### src/rtl/int_ctrl.sv
// Interrupt controller: IRQ synchronisers, edge/level pending latch, enable mask,
// in-service tracking and a registered request vector for decode. Macro INT_CTRL_NESTED_EN enables priority nesting.
module int_ctrl #(
    parameter int NUM_SRC     = 16,
    parameter int SYNC_STAGES = 2
) (
    input  logic               clk,
    input  logic               rst,
    input  logic               clk_en,
    input  logic [NUM_SRC-1:0] irq_in,
    input  logic               cfg_we,
    input  logic               cfg_re,
    input  logic [1:0]         cfg_addr,
    input  logic [31:0]        cfg_wdata,
    output logic [31:0]        cfg_rdata,
    input  logic               ack_valid,
    input  logic [7:0]         ack_code,
    input  logic               rfi_valid,
    output logic [NUM_SRC-1:0] interrupts,
    output logic [NUM_SRC-1:0] in_service
);

    localparam logic [1:0] A_PENDING  = 2'd0;
    localparam logic [1:0] A_ENABLE   = 2'd1;
    localparam logic [1:0] A_EDGE_SEL = 2'd2;
    localparam logic [1:0] A_FORCE    = 2'd3;

    logic [NUM_SRC-1:0] sync_q [SYNC_STAGES];
    logic [NUM_SRC-1:0] prev_q;
    logic [NUM_SRC-1:0] pending_q, pending_d;
    logic [NUM_SRC-1:0] enable_q, enable_d;
    logic [NUM_SRC-1:0] edge_sel_q, edge_sel_d;
    logic [NUM_SRC-1:0] in_service_q, in_service_d;
    logic [NUM_SRC-1:0] interrupts_q, interrupts_d;
    logic [31:0]        cfg_rdata_q, cfg_rdata_d;

    logic [NUM_SRC-1:0] sync, rise, ack_oh, wr_clr, wr_force, cand, pend_edge;
    logic               ack_hit;
    logic               unused_ok;

    // One-hot of the highest set bit (highest index = highest priority).
    function automatic logic [NUM_SRC-1:0] top_bit(input logic [NUM_SRC-1:0] v);
        logic [NUM_SRC-1:0] r;
        r = '0;
        for (int i = 0; i < NUM_SRC; i++) begin
            if (v[i]) begin
                r    = '0;
                r[i] = 1'b1;
            end
        end
        return r;
    endfunction

    // Bit i set when no in-service bit sits at index i or above.
    function automatic logic [NUM_SRC-1:0] above_ceiling(input logic [NUM_SRC-1:0] v);
        logic [NUM_SRC-1:0] r;
        for (int i = 0; i < NUM_SRC; i++) begin
            r[i] = ~|(v >> i);
        end
        return r;
    endfunction

    assign unused_ok = ^cfg_wdata[31:NUM_SRC];

    always_comb begin
        sync     = sync_q[SYNC_STAGES-1];
        rise     = sync & ~prev_q;
        ack_hit  = ack_valid && (ack_code[7:4] == 4'hF);
        ack_oh   = ack_hit ? ({{(NUM_SRC-1){1'b0}}, 1'b1} << ack_code[3:0]) : '0;
        wr_clr   = (cfg_we && cfg_addr == A_PENDING) ? cfg_wdata[NUM_SRC-1:0] : '0;
        wr_force = (cfg_we && cfg_addr == A_FORCE) ? cfg_wdata[NUM_SRC-1:0] : '0;

        enable_d   = (cfg_we && cfg_addr == A_ENABLE) ? cfg_wdata[NUM_SRC-1:0] : enable_q;
        edge_sel_d = (cfg_we && cfg_addr == A_EDGE_SEL) ? cfg_wdata[NUM_SRC-1:0] : edge_sel_q;

        // Set terms are OR'd in after the clears so a coincident set wins.
        pend_edge = (pending_q & ~(wr_clr | ack_oh)) | rise | wr_force;
        pending_d = (edge_sel_q & pend_edge) | (~edge_sel_q & sync);

        cand = pending_q & enable_q;
`ifdef INT_CTRL_NESTED_EN
        in_service_d = in_service_q;
        if (rfi_valid) begin
            in_service_d = in_service_q & ~top_bit(in_service_q);
        end
        in_service_d = in_service_d | ack_oh;
        interrupts_d = cand & above_ceiling(in_service_q);
`else
        in_service_d = in_service_q;
        if (ack_hit) begin
            in_service_d = ack_oh;
        end else if (rfi_valid) begin
            in_service_d = '0;
        end
        interrupts_d = (|in_service_q) ? '0 : cand;
`endif

        cfg_rdata_d = cfg_rdata_q;
        if (cfg_re) begin
            case (cfg_addr)
                A_PENDING:  cfg_rdata_d = {{(32-NUM_SRC){1'b0}}, pending_q};
                A_ENABLE:   cfg_rdata_d = {{(32-NUM_SRC){1'b0}}, enable_q};
                A_EDGE_SEL: cfg_rdata_d = {{(32-NUM_SRC){1'b0}}, edge_sel_q};
                default:    cfg_rdata_d = '0;
            endcase
        end
    end

    always_ff @(posedge clk) begin
        if (rst) begin
            for (int s = 0; s < SYNC_STAGES; s++) begin
                sync_q[s] <= '0;
            end
            prev_q       <= '0;
            pending_q    <= '0;
            enable_q     <= '0;
            edge_sel_q   <= '0;
            in_service_q <= '0;
            interrupts_q <= '0;
            cfg_rdata_q  <= '0;
        end else if (clk_en) begin
            sync_q[0] <= irq_in;
            for (int s = 1; s < SYNC_STAGES; s++) begin
                sync_q[s] <= sync_q[s-1];
            end
            prev_q       <= sync;
            pending_q    <= pending_d;
            enable_q     <= enable_d;
            edge_sel_q   <= edge_sel_d;
            in_service_q <= in_service_d;
            interrupts_q <= interrupts_d;
            cfg_rdata_q  <= cfg_rdata_d;
        end
    end

    assign interrupts = interrupts_q;
    assign in_service = in_service_q;
    assign cfg_rdata  = cfg_rdata_q;

endmodule

### config.mk
export PLATFORM = asap7
export DESIGN_NAME = int_ctrl
export DESIGN_NICKNAME = d
export VERILOG_FILES = /design/src/rtl/int_ctrl.sv
export SDC_FILE = /design/constraint.sdc
export NUM_CORES = 1
export LEC_CHECK = 0
export BUFFER_PORTS_ARGS = -buffer_cell BUFx4_ASAP7_75t_R
export CAP_MARGIN = 20
export CORE_ASPECT_RATIO = 0.75
export CORE_MARGIN = 0.5
export CORE_UTILIZATION = 51
export CORNER = TC
export CTS_CLUSTER_SIZE = 14
export DETAILED_ROUTE_END_ITERATION = 16
export HOLD_SLACK_MARGIN = 12.0
export PLACE_DENSITY = 0.77
export SETUP_SLACK_MARGIN = 15.0
export SYNTH_ARGS = -nofsm -noshare
export SYNTH_HDL_FRONTEND = slang
export SYNTH_SLANG_ARGS = --single-unit
### constraint.sdc
# times in ps, capacitances in fF
create_clock -name clk -period 204 [get_ports clk]
set_input_delay 30.6 -clock clk [delete_from_list [all_inputs] [get_ports clk]]
set_output_delay 30.6 -clock clk [all_outputs]
set_load 0.5 [all_outputs]
==> metrics.txt, run 1 <==
clk sinks=144; CP endpoint kind=output pin; critical path fanouts, max=2; I/O Buffers=96; final instance area=125 um^2; fillers=~910; cts bufs inserted=17; later-pin clock latency in the skew report=85 ps; root buffer cell=BUFx4; area of the multi-input gates=46.9 um^2; ys async rst share=0; Site Rows=44; crit path from=in_service[5]; Final Power=2.05 mW; RePlAce Congestion=0.572; largest net degree at the start of global routing=67; max-cap violation count=0; Initial Utilization=0.516; Worst-Margin Slew=83.7 ps; Avg WL per Cell=2.05 um; vias in the first global route=7222; Ys Warns=1; biggest area consumer among synthesized cells=DFFHQNx1; chip width=17.0 um; final worst-path cycle share=1.02; PD cells=about 16000 nW/um^2; final worst slack=-4.66 ps; NumNets Final=994; Core Region=189 um^2; critical path launch point type=flip-flop; most common cell in the netlist=DFFHQNx1; total gr overflow=0; FF-to-FF setup slack=roughly 0.85 ps; gr usage total=0.120; Area contributors post-synth=DFFHQNx1, OA211x2, NAND2x1, INVx1, BUFx2; antenna viol nets, final=0; Reg clk slew, reported paths=18 ps; DRT Pass-1 Iters=5; Max Slew Vio Count=0; I/O pin count=between 100 and 150; Max Clk Rate=4.79 GHz; chip height=13.0 um; CP required=173 ps; slew margin rel.=0.738; Post-Synthesis Cells=between 700 and 800; crit path DAT=about 180 ps; ys flop type=DFFHQNx1; Post-DP Area=110 um^2; clk buf depth=2; average size of a mapped cell=0.134 um^2; Layout area overhead=28.3%; # DRC=0; failing checks=setup timing; Final Hold Viols=0; CTS tree=done; worst r2r path cells=5; first-pass GRT wire length=3340 um; post-synth top area share=0.431; Post-DP HPWL=1470 um; Setup Crit Path Kind=reg -> out; vias after detailed routing=between 7000 and 8000; Yosys reg bits=between 100 and 150; post-layout min period=209 ps; commonest cells in the netlist=DFFHQNx1, NAND2x1, OA211x2; R2R Path End=interrupts[8]; RSZ-0062 raised after global routing=true; Post-Synthesis Cell Area=97.4 um^2; pre-CTS WS=-21.9 ps; Reg area=42.0 um^2; FF-to-FF Start=in_service[12]; WL final=2110 um; critical path endpoint=in_service[5]; DIE AREA=220 um^2; status=finished with violations; final setup vio count=18; register area share after synthesis=0.431; setup TNS=-48.3 ps; H-tree levels=4; clk_skew=6.20 ps; via/cell ratio=around 7.3; final core utilization=0.662; ANT cells=0; library cells used by synthesis=28; worst hold-check path type=in -> reg; maximum VDD drop=between 0.007 and 0.008 V; Iter 0 DRT Violations=149; share of layout cells above drive strength 1=0.494; Leak=122 nW
-- cell type report --
| class | instances | share of cell area |
|---|---|---|
| Sequential cell | 144 | 0.336 |
| Multi-Input combinational cell | 426 | 0.375 |
| Inverter | 87 | 0.0321 |
| Clock inverter | 9 | 0.00642 |
| Timing Repair Buffer | 237 | 0.186 |
| Tie cell | 16 | 0.00560 |
| Clock buffer | 23 | 0.0380 |
| Tap cell | 88 | 0.0205 |
-- layer usage --
| metal | GRT usage | part of all wire | vias up | wire length, um |
|---|---|---|---|---|
| M7 | 0 | 0 | - | 0 |
| M5 | 0.0273 | 0.020 | 0 | 43 |
| M6 | 0 | 0 | 0 | 0 |
| M2 | 0.270 | 0.36 | 4073 | 752 |
| M1 | - | - | 2924 | - |
| M3 | 0.249 | 0.52 | 481 | 1100 |
| M4 | 0.0347 | 0.10 | 83 | 221 |
-- cell usage in the layout (no fill, tap or decap), types with 2 or more instances in the layout --
cell / n
TIELOx1: 16
OAI21x1: 32
INVx3: 5
BUFx4: 49
NAND2x2: 12
BUFx10: 19
OA21x2: 32
AOI211x1: 16
BUFx4f: 39
BUFx6f: 26
OR3x2: 2
OAI22x1: 16
INVx6: 2
NAND2x1: 103
AO221x1: 16
INVx1: 73
AND4x1: 4
OR2x2: 17
BUFx24: 2
NOR2x1: 2
BUFx3: 54
BUFx2: 71
INVx2: 14
DFFHQNx1: 144
AO32x1: 16
AND2x2: 3
INVx5: 2
AO21x1: 16
AND3x1: 21
OA211x2: 112
-- worst max-delay path, cell delays in order, from the launching register on --
cell,delay [ps]
DFFHQNx1,55
INVx1,18
BUFx4f,20
-- flip-flops by register name (all words and copies together) (netlist names) --
signal,cells
pending_q,16
interrupts,16
in_service,16
edge_sel_q,16
cfg_rdata,16
sync_q,32
enable_q,16
prev_q,16
-- how the worst min path moves through the flow --
stage | end | startpoint | cells after the start
after floorplan | sync_q[0][0] | irq_in[0] | 1
final | in_service[2] | ack_code[0] | 3
after global placement | interrupts[13] | interrupts[13] | 1
after global routing | sync_q[0][3] | irq_in[3] | 4
after CTS | in_service[4] | ack_code[2] | 3
after detailed placement | interrupts[11] | interrupts[11] | 1
-- metrics by stage --
stage / std cells / hold slack, ps
2_1_floorplan: 740 / 49.7
3_3_place_gp: 892 / 51.8
3_5_place_dp: 892 / 52.3
4_1_cts: 1013 / 14.3
5_1_grt: 1030 / 12.2
6_report: 1030 / 14.7
-- power by group --
| group | internal, mW | switching [mW] |
|---|---|---|
| registers | 0.880 | 0.0310 |
| clock network | 0.505 | 0.354 |
| logic | 0.154 | 0.129 |
| total | 1.54 | 0.514 |
-- cell families after synthesis --
logic type	share of synthesized area
buffers and inverters	0.0959
flip-flops	0.431
AND/OR/NAND/NOR	0.156
other	0.000449
AO/OA/AOI/OAI	0.316
-- timing repair --
action                                  CTS  global route
setup buffers                            21            14
cloned                                    1             0
pin swaps                                 3             4
hold buffers                             67             3
endpoints found under the setup margin   64            64
endpoints found under the hold margin    66             3
gates resized for setup                  59            18
(Power assumes the default switching activity.)
==> run 2: changes to the inputs <==
Settings changed: CORE_UTILIZATION 51 to 61, CTS_CLUSTER_DIAMETER from default to 50, PLACE_DENSITY 0.77 to 0.86.
Clock period 204 ps to 260 ps, I/O delays scaled along.
==> run 2 against run 1 <==
The flow now finishes without violations. Sequential power down 22%. Final area shrank 6.4%. Total power shrank 21%. Clock-buffer cell count is 5 higher. Global-route usage increased by 1.6 points. Worst hold slack gained 3.4 ps. Critical path depth stayed put. Critical path type unchanged. Highest routed layer is now M6.
==> metrics.txt, run 2 (same netlist as run 1, synthesis figures left out) <==
max-cap violation count=0; CTS tree=done; final worst-path cycle share=0.848; status=finished clean; Max Clk Rate=around 4.5 GHz; clk sinks=about 140; Worst-Margin Slew=199 ps; max FFs per register=32; CP required=221 ps; critical path fanouts, max=2; slew margin rel.=0.377; worst hold-check path type=in -> reg; Leak=approximately 110 nW; # DRC=0; maximum VDD drop=0.00614 V; vias in the first global route=6874; DR top layer=M6; antenna viol nets, final=0; WP buf/inv=2; Initial Utilization=0.621; Avg WL per Cell=2.13 um; Site Rows=40; crit path DAT=181 ps; Layout area overhead=20.1%; Post-CTS Setup Bufs=0; Int Pwr=1.24 mW; NumNets Final=roughly 930; RePlAce Congestion=0.558; post-layout min period=220 ps; cell family with most CP delay=flip-flops; placed cells=864; Biggest register=sync_q; I/O pin count=129; critical path launch point type=flip-flop; pre-CTS WS=20.2 ps; chip height=11.9 um; Iter 0 DRT Violations=196; ANT cells=0; Seq pwr share=0.441; cts bufs inserted=17; Final Non-Filler Cells=roughly 960; M4 wire len=around 230 um; Comb power frac=0.125; Post-DP HPWL=1400 um; most frequent cells in the layout=DFFHQNx1, NAND2x1, OA211x2; largest net degree at the start of global routing=54; fillers=731; RSZ-0062 raised after global routing=false; WL final=2050 um; gr usage total=0.136; clk buf depth=2; share of layout cells above drive strength 1=0.430; final worst slack=39.6 ps; # resized after CTS=0; Critical Path Max Stage Delay=55 ps; H-tree levels=4; switching part of the total power=0.234; M2 Wirelength=677 um; commonest non-fill, non-tap cell in the layout=DFFHQNx1; final setup vio count=0; DIE AREA=roughly 190 um^2; setup TNS=0 ps; routed length on M3=1080 um; I/O Buffers=96; root buffer cell=BUFx4; vias after detailed routing=7489; CP endpoint kind=output pin; total gr overflow=0; later-pin clock latency in the skew report=85 ps; CTS Hold Bufs=50; Core Region=157 um^2; DRT Pass-1 Iters=4; Setup Crit Path Kind=reg -> out; via/cell ratio=7.78; Final Hold Viols=0; Psw=0.380 mW; chip width=15.6 um; Reg clk slew, reported paths=approximately 16 ps; Max Slew Vio Count=0; clock share of power=0.435; critical path cell sequence=INVx1, BUFx4; first-pass GRT wire length=3200 um; clk_skew=5.44 ps; slowest CP cell=DFFHQNx1; PD cells=13900 nW/um^2
-- run 2: cell types whose count changed in the layout (fill, tap and decap cells not counted), moves of 12 or more --
cell    delta
BUFx3     -44
BUFx4     +48
BUFx4f    -36
BUFx6f    -21
INVx1     +12
INVx2     -12
-- run 2: layer usage --
metal | track usage | vias up
M7 | 0 | -
M6 | 0 | 0
M5 | 0.0318 | 2
M4 | 0.0459 | 118
M3 | 0.293 | 553
M2 | 0.290 | 4012
M1 | - | 2804
-- run 2: layout make-up --
class | instances | area, um^2 | share of cell area
clock buffers | 28 | 5.58 | 0.0477
clock inverters | 4 | 0.292 | 0.00249
flip-flops and latches | 144 | 42.0 | 0.359
tie cells | 16 | 0.700 | 0.00598
multi-input cells | 426 | 46.0 | 0.393
well taps | 80 | 2.33 | 0.0199
repair buffers | 177 | 16.2 | 0.139
inverters | 87 | 3.83 | 0.0328
-- run 2: through the flow --
| step | area (um^2) | hold slack [ps] | utilization | power [mW] |
|---|---|---|---|---|
| after floorplan | 98.1 | 50.5 | - | 0.878 |
| after global placement | 106 | 51.9 | 0.678 | 0.914 |
| after detailed placement | 106 | 52.1 | 0.678 | 0.918 |
| after CTS | 116 | 12.3 | 0.738 | 1.62 |
| after global routing | 117 | 16.4 | 0.746 | 1.66 |
| final | 117 | 18.1 | 0.746 | 1.62 |
-- run 2: final timing paths --
kind	start	endpoint	slack, ps	cells past startpoint
worst min register to register	interrupts[13]	interrupts[13]	52	1
worst max-delay path	in_service[11]	in_service[11]	40	2
worst min-delay path	rst	pending_q[4]	18	3
worst max register to register	in_service[13]	interrupts[10]	42	4
-- run 2: tightest hold or removal path, cell delays in order --
cell and delay [ps]:
BUFx4 22, BUFx3 36, AOI211x1 18
-- run 2: power groups by stage --
stage               logic (mW)  registers [mW]  clock network, mW
floorplan                0.147           0.731                  0
global placement         0.180           0.734                  0
detailed placement       0.183           0.735                  0
CTS                      0.197           0.715              0.705
global route             0.211           0.716              0.729
finish                   0.202           0.715              0.705
